===== config.mk =====
export PLATFORM = asap7
export DESIGN_NAME = dispatch_ctrl
export DESIGN_NICKNAME = d
export VERILOG_FILES = /design/src/rtl/dispatch_ctrl.sv
export SDC_FILE = /design/constraint.sdc
export NUM_CORES = 1
export LEC_CHECK = 0
export BUFFER_PORTS_ARGS = -buffer_cell BUFx2_ASAP7_75t_R
export CORE_MARGIN = 1
export CORE_UTILIZATION = 55
export CORNER = TC
export CTS_BUF_LIST = BUFx4_ASAP7_75t_R BUFx8_ASAP7_75t_R
export CTS_CLUSTER_SIZE = 25
export DETAILED_ROUTE_END_ITERATION = 8
export PLACE_DENSITY = 0.95
export SETUP_SLACK_MARGIN = 50.0
export SLEW_MARGIN = 15
export SYNTH_ARGS = -nofsm -noshare
export SYNTH_HDL_FRONTEND = slang
export SYNTH_SLANG_ARGS = --single-unit

===== constraint.sdc =====
# times in ps, capacitances in fF
create_clock -name clk -period 730 [get_ports clk]
set_input_delay 146 -clock clk [delete_from_list [all_inputs] [get_ports clk]]
set_output_delay 146 -clock clk [all_outputs]
set_load 3 [all_outputs]

===== src/rtl/dispatch_ctrl.sv =====
// dispatch_ctrl: rename/dispatch sequencing controller.
// Picks whether the instruction-queue head dispatches this cycle, steers it to
// the ALU/MUL/DIV reservation station, gates free-list pops, tags it with the
// dynamic order counter, and blocks dispatch while the RAT recovers from a flush.
// Optional build macro: DISPATCH_PERF_EN (saturating stall-cycle counters).
module dispatch_ctrl #(
  parameter int unsigned ORDER_W        = 64,
  parameter int unsigned RECOVER_CYCLES = 2
) (
  input  logic               clk,
  input  logic               rst,
  input  logic               iq_empty,
  input  logic [31:0]        iq_inst,
  input  logic               free_list_empty,
  input  logic               rob_full,
  input  logic [2:0]         rs_full,
  input  logic               flush,
  input  logic [ORDER_W-1:0] flush_order,
  output logic               iq_dequeue,
  output logic               fl_dequeue,
  output logic               rob_alloc,
  output logic [2:0]         rs_sel,
  output logic [ORDER_W-1:0] dispatch_order,
  output logic               busy_recover,
  output logic [2:0]         stall_cause,
  output logic [31:0]        perf_stall_rob,
  output logic [31:0]        perf_stall_rs,
  output logic [31:0]        perf_stall_fl
);

  localparam int unsigned CNT_W     = 4;
  localparam int unsigned PERF_W    = 32;
  localparam logic [6:0]  OP_REG    = 7'b0110011;
  localparam logic [6:0]  OP_STORE  = 7'b0100011;
  localparam logic [6:0]  OP_BRANCH = 7'b1100011;
  localparam logic [6:0]  F7_MULDIV = 7'b0000001;
  localparam logic [CNT_W-1:0] CNT_LOAD = CNT_W'(RECOVER_CYCLES - 1);

  typedef enum logic {
    RUN     = 1'b0,
    RECOVER = 1'b1
  } state_t;

  state_t             state;
  state_t             state_next;
  logic [CNT_W-1:0]   recover_cnt;
  logic [ORDER_W-1:0] order;

  logic [6:0] opcode;
  logic [4:0] rd;
  logic [6:0] funct7;
  logic       funct3_hi;
  logic [2:0] cls;
  logic       is_muldiv;
  logic       needs_pd;
  logic       rs_blocked;
  logic       fl_blocked;
  logic       eligible;
  logic       fire;
  logic       unused_inst;

  assign opcode      = iq_inst[6:0];
  assign rd          = iq_inst[11:7];
  assign funct3_hi   = iq_inst[14];
  assign funct7      = iq_inst[31:25];
  assign unused_inst = ^iq_inst[24:12];

  // Decode class (one-hot, RS bit order) and whether a physical register is consumed
  always_comb begin
    is_muldiv  = (opcode == OP_REG) && (funct7 == F7_MULDIV);
    cls        = is_muldiv ? (funct3_hi ? 3'b100 : 3'b010) : 3'b001;
    needs_pd   = !((opcode == OP_STORE) || (opcode == OP_BRANCH)) && (rd != 5'd0);
    rs_blocked = |(rs_full & cls);
    fl_blocked = needs_pd && free_list_empty;
    eligible   = rst && (state == RUN) && !flush && !iq_empty;
    fire       = eligible && !rob_full && !rs_blocked && !fl_blocked;
  end

  // FSM state register
  always_ff @(posedge clk) begin
    if (!rst) begin
      state <= RUN;
    end else begin
      state <= state_next;
    end
  end

  // FSM next-state: flush always (re)enters RECOVER; leave when the counter hits zero
  always_comb begin
    state_next = state;
    case (state)
      RUN:     if (flush) state_next = RECOVER;
      RECOVER: begin
        if (flush) begin
          state_next = RECOVER;
        end else if (recover_cnt == '0) begin
          state_next = RUN;
        end
      end
      default: state_next = RUN;
    endcase
  end

  // Recovery countdown and dynamic order counter
  always_ff @(posedge clk) begin
    if (!rst) begin
      recover_cnt <= '0;
      order       <= '0;
    end else if (flush) begin
      recover_cnt <= CNT_LOAD;
      order       <= flush_order;
    end else begin
      if ((state == RECOVER) && (recover_cnt != '0)) begin
        recover_cnt <= recover_cnt - CNT_W'(1);
      end
      if (fire) begin
        order <= order + ORDER_W'(1);
      end
    end
  end

  // Dispatch strobes and stall reporting; everything reads low while reset is asserted
  always_comb begin
    iq_dequeue     = 1'b0;
    fl_dequeue     = 1'b0;
    rob_alloc      = 1'b0;
    rs_sel         = 3'b000;
    stall_cause    = 3'b000;
    dispatch_order = rst ? order : '0;
    busy_recover   = rst && (state == RECOVER);
    if (fire) begin
      iq_dequeue = 1'b1;
      rob_alloc  = 1'b1;
      rs_sel     = cls;
      fl_dequeue = needs_pd;
    end else if (eligible) begin
      stall_cause = {fl_blocked, rs_blocked, rob_full};
    end
  end

`ifdef DISPATCH_PERF_EN
  logic [PERF_W-1:0] cnt_rob;
  logic [PERF_W-1:0] cnt_rs;
  logic [PERF_W-1:0] cnt_fl;

  // Saturating stall-cycle counters; only reset clears them
  always_ff @(posedge clk) begin
    if (!rst) begin
      cnt_rob <= '0;
      cnt_rs  <= '0;
      cnt_fl  <= '0;
    end else begin
      if (stall_cause[0] && (cnt_rob != '1)) cnt_rob <= cnt_rob + PERF_W'(1);
      if (stall_cause[1] && (cnt_rs  != '1)) cnt_rs  <= cnt_rs  + PERF_W'(1);
      if (stall_cause[2] && (cnt_fl  != '1)) cnt_fl  <= cnt_fl  + PERF_W'(1);
    end
  end

  assign perf_stall_rob = rst ? cnt_rob : '0;
  assign perf_stall_rs  = rst ? cnt_rs  : '0;
  assign perf_stall_fl  = rst ? cnt_fl  : '0;
`else
  assign perf_stall_rob = '0;
  assign perf_stall_rs  = '0;
  assign perf_stall_fl  = '0;
`endif

endmodule


==> results of run 1 <==
==> worst reg2reg max path: stages, from the launching register on <==
cell,delay [ps]
DFFHQNx1,77
OR5x1,65
OR3x1,59
OR4x1,83
OR5x1,66
OA211x2,40
OA21x2,25
==> cells in the final DEF, fill, tap and decap left out, drive strengths merged <==
master and instances:
TIELO 96, OR4 36, AO33 1, NOR3 11
OAI21 9, OA21 40, AOI21 3, OA211 12
OR5 17, AO32 25, AND4 5, NOR2 91
AND5 2, XNOR2 7, INV 40, AO21 27
AND2 34, OA31 2, AOI211 13, DFFHQN 69
BUF 183, AOI22 1, OR3 45, AO22 45
OR2 26, NAND2 9, AND3 20, AO221 5
AO31 1
==> power groups by stage <==
| stage | Combinational, mW | Sequential (mW) | Clock, mW |
|---|---|---|---|
| 2_1_floorplan | 0.0606 | 0.129 | 0 |
| 3_3_place_gp | 0.0619 | 0.133 | 0 |
| 3_5_place_dp | 0.0624 | 0.134 | 0 |
| 4_1_cts | 0.0626 | 0.129 | 0.0711 |
| 5_1_grt | 0.0662 | 0.130 | 0.0747 |
| 6_report | 0.0632 | 0.129 | 0.0708 |
==> worst paths after layout <==
path / endpoint / depth (start not counted)
worst max-delay path: fl_dequeue / 8
worst min-delay path: order[6] / 1
worst min register to register: order[6] / 1
worst max register to register: order[56] / 6
==> kinds of logic (layout without fill, tap and decap cells) <==
family                 count (synthesis)  after routing  share of synthesized area
AND/OR/NAND/NOR                      296            296                     0.3289
buffers and inverters                199            223                     0.1597
AO/OA/AOI/OAI                        184            184                     0.2601
flip-flops                            69             69                     0.2375
XOR/XNOR                               7              7                    0.01325
other                                  1             96                  0.0005164
==> sequential cells by signal, summed over array words and instances, names as in the netlist <==
name         count
recover_cnt      4
order           64
state            1
==> stage by stage <==
stage	instances	instance area [µm²]	power (mW)	setup WS (ps)	hold slack, ps
4_1_cts	965	93.68	0.2629	157.4	61.99
3_3_place_gp	951	92.25	0.1952	160.9	60.00
5_1_grt	965	93.68	0.2708	146.8	64.17
3_5_place_dp	951	92.25	0.1959	157.9	61.81
6_report	965	93.68	0.2634	158.6	61.60
2_1_floorplan	851	88.87	0.1895	190.7	58.54
==> layout make-up <==
class	instances	area [µm²]
Fill cell	852	56.57
Clock buffer	12	1.298
Timing Repair Buffer	171	12.60
Clock inverter	2	0.1312
Inverter	38	1.691
Tap cell	90	2.624
Multi-Input combinational cell	487	51.02
Tie cell	96	4.199
Sequential cell	69	20.12
==> per-layer routing <==
metal,vias to the layer above,track usage,routed length (µm)
M1,2741,-,-
M4,138,0.05703,322
M6,0,0,0
M5,0,0.04303,104
M7,-,0,0
M3,648,0.2209,932
M2,3669,0.2617,720
==> metrics.yaml, run 1 <==
run_status:
  outcome: "finished clean"
place:
  place.gp.congestion: 0.5706
  port_buffers: 166
  place_hpwl_um: 1521
setup_path:
  crit_family: "simple AND/OR/NAND/NOR gates"
  cp_slowest_cell: "INVx2"
  worstPathArrival_ps: 425
  crit_start: "iq_inst[30]"
  worst-path-buf-inv: 3
  r2r_start: "order[0]"
  required_ps: 584
  worstPathCellList: "BUFx2 > OR3x1 > OR5x1 > OA31x2 > OR3x1 > INVx2 > AND2x2 > BUFx2"
  slowest_delay_ps: 55
  criticalPathCategory: "input pin to output port"
  r2r_setup_slack_ps: 310
  worst-path-max-fanout: 36
  timing.critical_path.from_type: "input pin"
  cp-end-kind: "output port"
routing:
  ant_nets: 0
  vias: 7196
  dr.first_iter.drc_count: 167
  drcViolationCount: 0
  finalWirelength_um: 2079
  drt_first_pass_iters: 3
  wire_per_inst_um: 2.154
  via_per_inst: 7.457
die:
  die_y_um: 14.41
  rows: 45
  dieArea_um2: 207.6
  core_um2: 150.2
  initial_core_util: 0.5638
  fp.dieW_um: 14.41
  pin_count: 275
global_routing:
  grt_usage: 0.1189
  grt_pass1_vias: 6787
  grt_overflow: 0
  grt_max_degree: 97
  grt_pass1_wl_um: 3256
sta:
  period_share: 0.7827
  hold_viol: 0
  slew_viol_final: 0
  period_needed_ps: 571.4
  rsz0062_at_grt: "false"
  finClkSkew_ps: 4.324
  fmax_ghz: 1.750
  tns_ps: 0
  max_slew_margin: 0.2573
  worstMarginPinSlew_ps: 237.7
  finalSetupViolCount: 0
pwr:
  pwr-share-seq: 0.492
  switchingPower_uw: 84.76
  irDropWorstVdd_v: 0.0009385
  clockPowerShare: 0.269
  combPwrFrac: 0.240
  p_int_uw: 178.6
  p_leak_nw: 73.77
  powerDensity_nw_per_um2: 2812
  swShare: 0.3218
clock_network:
  clkSinkCount: 69
  insertion_delay_ps: 63
  htreeDepth: 3
  path_clk_slew_ps: 22
  ctsResizeCount: 0
  ctsHoldBuffers: 0
  numCtsBuffers: 9
  cts_buffer_depth: 2
  ctsRootBufferMaster: "BUFx4"
  cts_setup_buffers: 0
  cts_tree: "built"
final_layout:
  drive_above_1_share: 0.3554
  layout.nets: 977
  finish.utilization: 0.6235
  n_antenna_cell: 0
  area_delta_synth_final_pct: 10.58
worst_hold_path:
  hold_start: "order[6]"
  hold_path.class: "register to register"
synth:
  yosysTopAreaCell: "DFFHQNx1"
  yosys_warnings: 1
  synthArstFlopShare: 0
  syn_inst: 756
  synth.most_common_cell: "BUFx2"
  synth_common_cells: "156 x BUFx2, 91 x NOR2x1, 69 x DFFHQNx1, 45 x AO22x1, 44 x OR3x1"
  synth.top_cells.by_area: "DFFHQNx1 24%, BUFx2 13%, NOR2x1 9.4%, AO22x1 7.0%, OA21x2 4.8%"
  synth.yosys.seq_area_share: 0.2375
  ys.flop_type: "DFFHQNx1"
  netlist_area_um2: 84.71
  synth_cell_types: 32
  ys_seq_elements: 69
  synth_top_area_share: 0.2375
  syn_avg_cell_area_um2: 0.1121
flow_run:
  maxCapViolCount: 0
Power figures use the tool's default switching activity.
==> run 2: changes to the inputs <==
--- a/config.mk
+++ b/config.mk
@@ -7,12 +7,12 @@
 export LEC_CHECK = 0
 export BUFFER_PORTS_ARGS = -buffer_cell BUFx2_ASAP7_75t_R
 export CORE_MARGIN = 1
-export CORE_UTILIZATION = 55
+export CORE_UTILIZATION = 46
 export CORNER = TC
 export CTS_BUF_LIST = BUFx4_ASAP7_75t_R BUFx8_ASAP7_75t_R
 export CTS_CLUSTER_SIZE = 25
 export DETAILED_ROUTE_END_ITERATION = 8
-export PLACE_DENSITY = 0.95
+export PLACE_DENSITY = 0.87
 export SETUP_SLACK_MARGIN = 50.0
 export SLEW_MARGIN = 15
 export SYNTH_ARGS = -nofsm -noshare
==> constraint.sdc (replaced) <==
# times in ps, capacitances in fF
create_clock -name clk -period 478 [get_ports clk]
set_input_delay 95.6 -clock clk [delete_from_list [all_inputs] [get_ports clk]]
set_output_delay 95.6 -clock clk [all_outputs]
set_load 3 [all_outputs]
==> run 2 against run 1 <==
- combinational power grew 56%
- sequential power is 53% higher
- sequential cell count did not move
- via count rose by 1.5%
- first-iteration DRC count decreased by 11%
- critical endpoint is now rs_sel[0]
- largest cell class unchanged
- largest power group unchanged
- highest routed layer unchanged
==> metrics.yaml, run 2 (synthesized netlist as in run 1, its figures left out) <==
routing:
  wire_per_inst_um: 2.243  # was 2.154 µm
  ant_nets: 0  # unchanged
  finalWirelength_um: 2209  # was 2079 µm
  vias: 7304  # was 7196
  via_per_inst: 7.415  # was 7.457
  drt_first_pass_iters: 4  # was 3
  drcViolationCount: 0  # unchanged
  dr.first_iter.drc_count: 149  # was 167
run_status:
  outcome: "finished clean"  # unchanged
final_layout:
  finish.utilization: 0.5338  # was 0.6235
  regMostFlops: "order"  # unchanged
  largest_reg_flops: 64  # unchanged
  area_delta_synth_final_pct: 12.55  # was 10.58%
  finalNonFillerCells: 985  # was 965
  drive_above_1_share: 0.3653  # was 0.3554
  n_antenna_cell: 0  # unchanged
  final_cell_mix: "163 x BUFx2, 96 x TIELOx1, 91 x NOR2x1"  # was 166 x BUFx2, 96 x TIELOx1, 91 x NOR2x1
  layout.nets: 987  # was 977
  mostFrequentLayoutCell: "BUFx2"  # unchanged
  design_area_um2: 95.34  # was 93.68 µm²
  largestRegisters: "order: 64 flops, recover_cnt: 4 flops, state: 1 flops"  # unchanged
pwr:
  swShare: 0.3222  # was 0.3218
  combPwrFrac: 0.234  # was 0.240
  pwr-share-seq: 0.470  # was 0.492
  powerDensity_nw_per_um2: 4405  # was 2812 nW/µm²
  p_leak_nw: 76.77  # was 73.77 nW
  irDropWorstVdd_v: 0.001155  # was 0.0009385 V
  p_int_uw: 284.6  # was 178.6 µW
  switchingPower_uw: 135.3  # was 84.76 µW
  clockPowerShare: 0.296  # was 0.269
setup_path:
  r2r_setup_slack_ps: 59  # was 310 ps
  worst-path-max-fanout: 13  # was 36
  timing.critical_path.from_type: "input pin"  # unchanged
  worstPathArrival_ps: 327  # was 425 ps
  r2r_cells: 6  # unchanged
  crit_start: "iq_inst[30]"  # unchanged
  cp_slowest_cell: "OR5x1"  # was INVx2
  r2r_start: "order[1]"  # was order[0]
  worstPathCellList: "BUFx2 > OR3x1 > OR5x1 > OA31x2 > OR3x2 > BUFx10 > NOR2x1 > BUFx3"  # was BUFx2 > OR3x1 > OR5x1 > OA31x2 > OR3x1 > INVx2 > AND2x2 > BUFx2
  cp-end-kind: "output port"  # unchanged
  timing.rr.end: "order[56]"  # unchanged
  required_ps: 382  # was 584 ps
  slowest_delay_ps: 50  # was 55 ps
  criticalPathCategory: "input pin to output port"  # unchanged
  critPathCapture: "rs_sel[0]"  # was fl_dequeue
worst_hold_path:
  holdPathStages: 3  # was 1
  hold_path.class: "input pin to register"  # was register to register
clock_network:
  numCtsBuffers: 9  # unchanged
  cts_tree: "built"  # unchanged
  ctsHoldBuffers: 0  # unchanged
  path_clk_slew_ps: 23  # was 22 ps
  htreeDepth: 3  # unchanged
  ctsRootBufferMaster: "BUFx4"  # unchanged
  clkSinkCount: 69  # unchanged
  insertion_delay_ps: 64  # was 63 ps
  cts_buffer_depth: 2  # unchanged
place:
  place_inst: 962  # was 951
  dp_slack_ps: 37.16  # was 157.9 ps
  place.gp.congestion: 0.5761  # was 0.5706
  place_hpwl_um: 1576  # was 1521 µm
  port_buffers: 166  # unchanged
  place_area_um2: 92.80  # was 92.25 µm²
die:
  rows: 49  # was 45
  dieArea_um2: 242.4  # was 207.6 µm²
  core_um2: 178.6  # was 150.2 µm²
  pin_count: 275  # unchanged
  fp.dieW_um: 15.57  # was 14.41 µm
  die_y_um: 15.57  # was 14.41 µm
  initial_core_util: 0.4743  # was 0.5638
sta:
  max_slew_margin: 0.3128  # was 0.2573
  finalSetupViolCount: 0  # unchanged
  finClkSkew_ps: 3.985  # was 4.324 ps
  tns_ps: 0  # unchanged
  period_share: 0.8844
  hold_viol: 0  # unchanged
  fmax_ghz: 2.366
  worstMarginPinSlew_ps: 219.9  # was 237.7 ps
  slew_viol_final: 0  # unchanged
  rsz0062_at_grt: "false"  # unchanged
  period_needed_ps: 422.7
  setup_ws_ps: 55.27  # was 158.6 ps
global_routing:
  grt_usage: 0.1071  # was 0.1189
  grt_pass1_wl_um: 3352  # was 3256 µm
  grt_max_degree: 96  # was 97
  grt_overflow: 0  # unchanged
  grt_pass1_vias: 6784  # was 6787
flow_run:
  maxCapViolCount: 0  # unchanged
==> run 2: cell types whose count changed in the layout (fill, tap and decap cells not counted), sizes merged <==
cell,before,now
INV,40,41
BUF,183,194
==> run 2: final cells by class <==
type | count | area [µm²]
Clock inverter | 3 | 0.2187
Multi-Input combinational cell | 487 | 51.03
Tap cell | 98 | 2.858
Clock buffer | 13 | 1.545
Fill cell | 983 | 83.27
Tie cell | 96 | 4.199
Sequential cell | 69 | 20.12
Timing Repair Buffer | 181 | 13.66
Inverter | 38 | 1.706
==> run 2: power by group through the flow <==
stage | Clock, mW | Sequential [mW] | Combinational [mW]
after CTS | 0.125 | 0.197 | 0.0975
after global routing | 0.131 | 0.198 | 0.103
after global placement | 0 | 0.204 | 0.0958
after detailed placement | 0 | 0.204 | 0.0966
after floorplan | 0 | 0.197 | 0.0925
final | 0.124 | 0.197 | 0.0983
==> run 2: through the flow <==
| stage | total power, mW | hold slack (ps) |
|---|---|---|
| 6_report | 0.4200 | 52.92 |
| 3_3_place_gp | 0.2993 | 59.92 |
| 3_5_place_dp | 0.3003 | 62.22 |
| 4_1_cts | 0.4192 | 49.86 |
| 2_1_floorplan | 0.2893 | 58.54 |
| 5_1_grt | 0.4317 | 49.03 |
==> run 2: what timing repair did <==
item | 4_1_cts | 5_1_grt
setup endpoints to repair | 3 | 3
gates resized for setup | 4 | 3
gates cloned | 2 | 0
setup buffers | 4 | 1
pin swaps | 1 | 1
==> run 2: how the worst min path moves through the flow <==
| stage | from | endpoint |
|---|---|---|
| final | flush_order[44] | order[44] |
| after global placement | recover_cnt[3] | recover_cnt[3] |
| after detailed placement | order[6] | order[6] |
| after CTS | flush_order[44] | order[44] |
| after floorplan | recover_cnt[3] | recover_cnt[3] |
| after global routing | flush_order[44] | order[44] |
==> run 2: worst max-delay path, delay by kind of cell <==
kind | cells | cell delay [ps]
AO/OA/AOI/OAI | 1 | 30
buffers and inverters | 3 | 68
AND/OR/NAND/NOR | 4 | 131
==> run 2: metal layers <==
metal  global-route usage  up-vias  wire length (µm)
M7                      0        -                 0
M6                      0        0                 0
M5                0.04316        0               123
M4                0.05141      146               324
M3                 0.1893      663               940
M2                 0.2437     3732               820
M1                      -     2763                 -
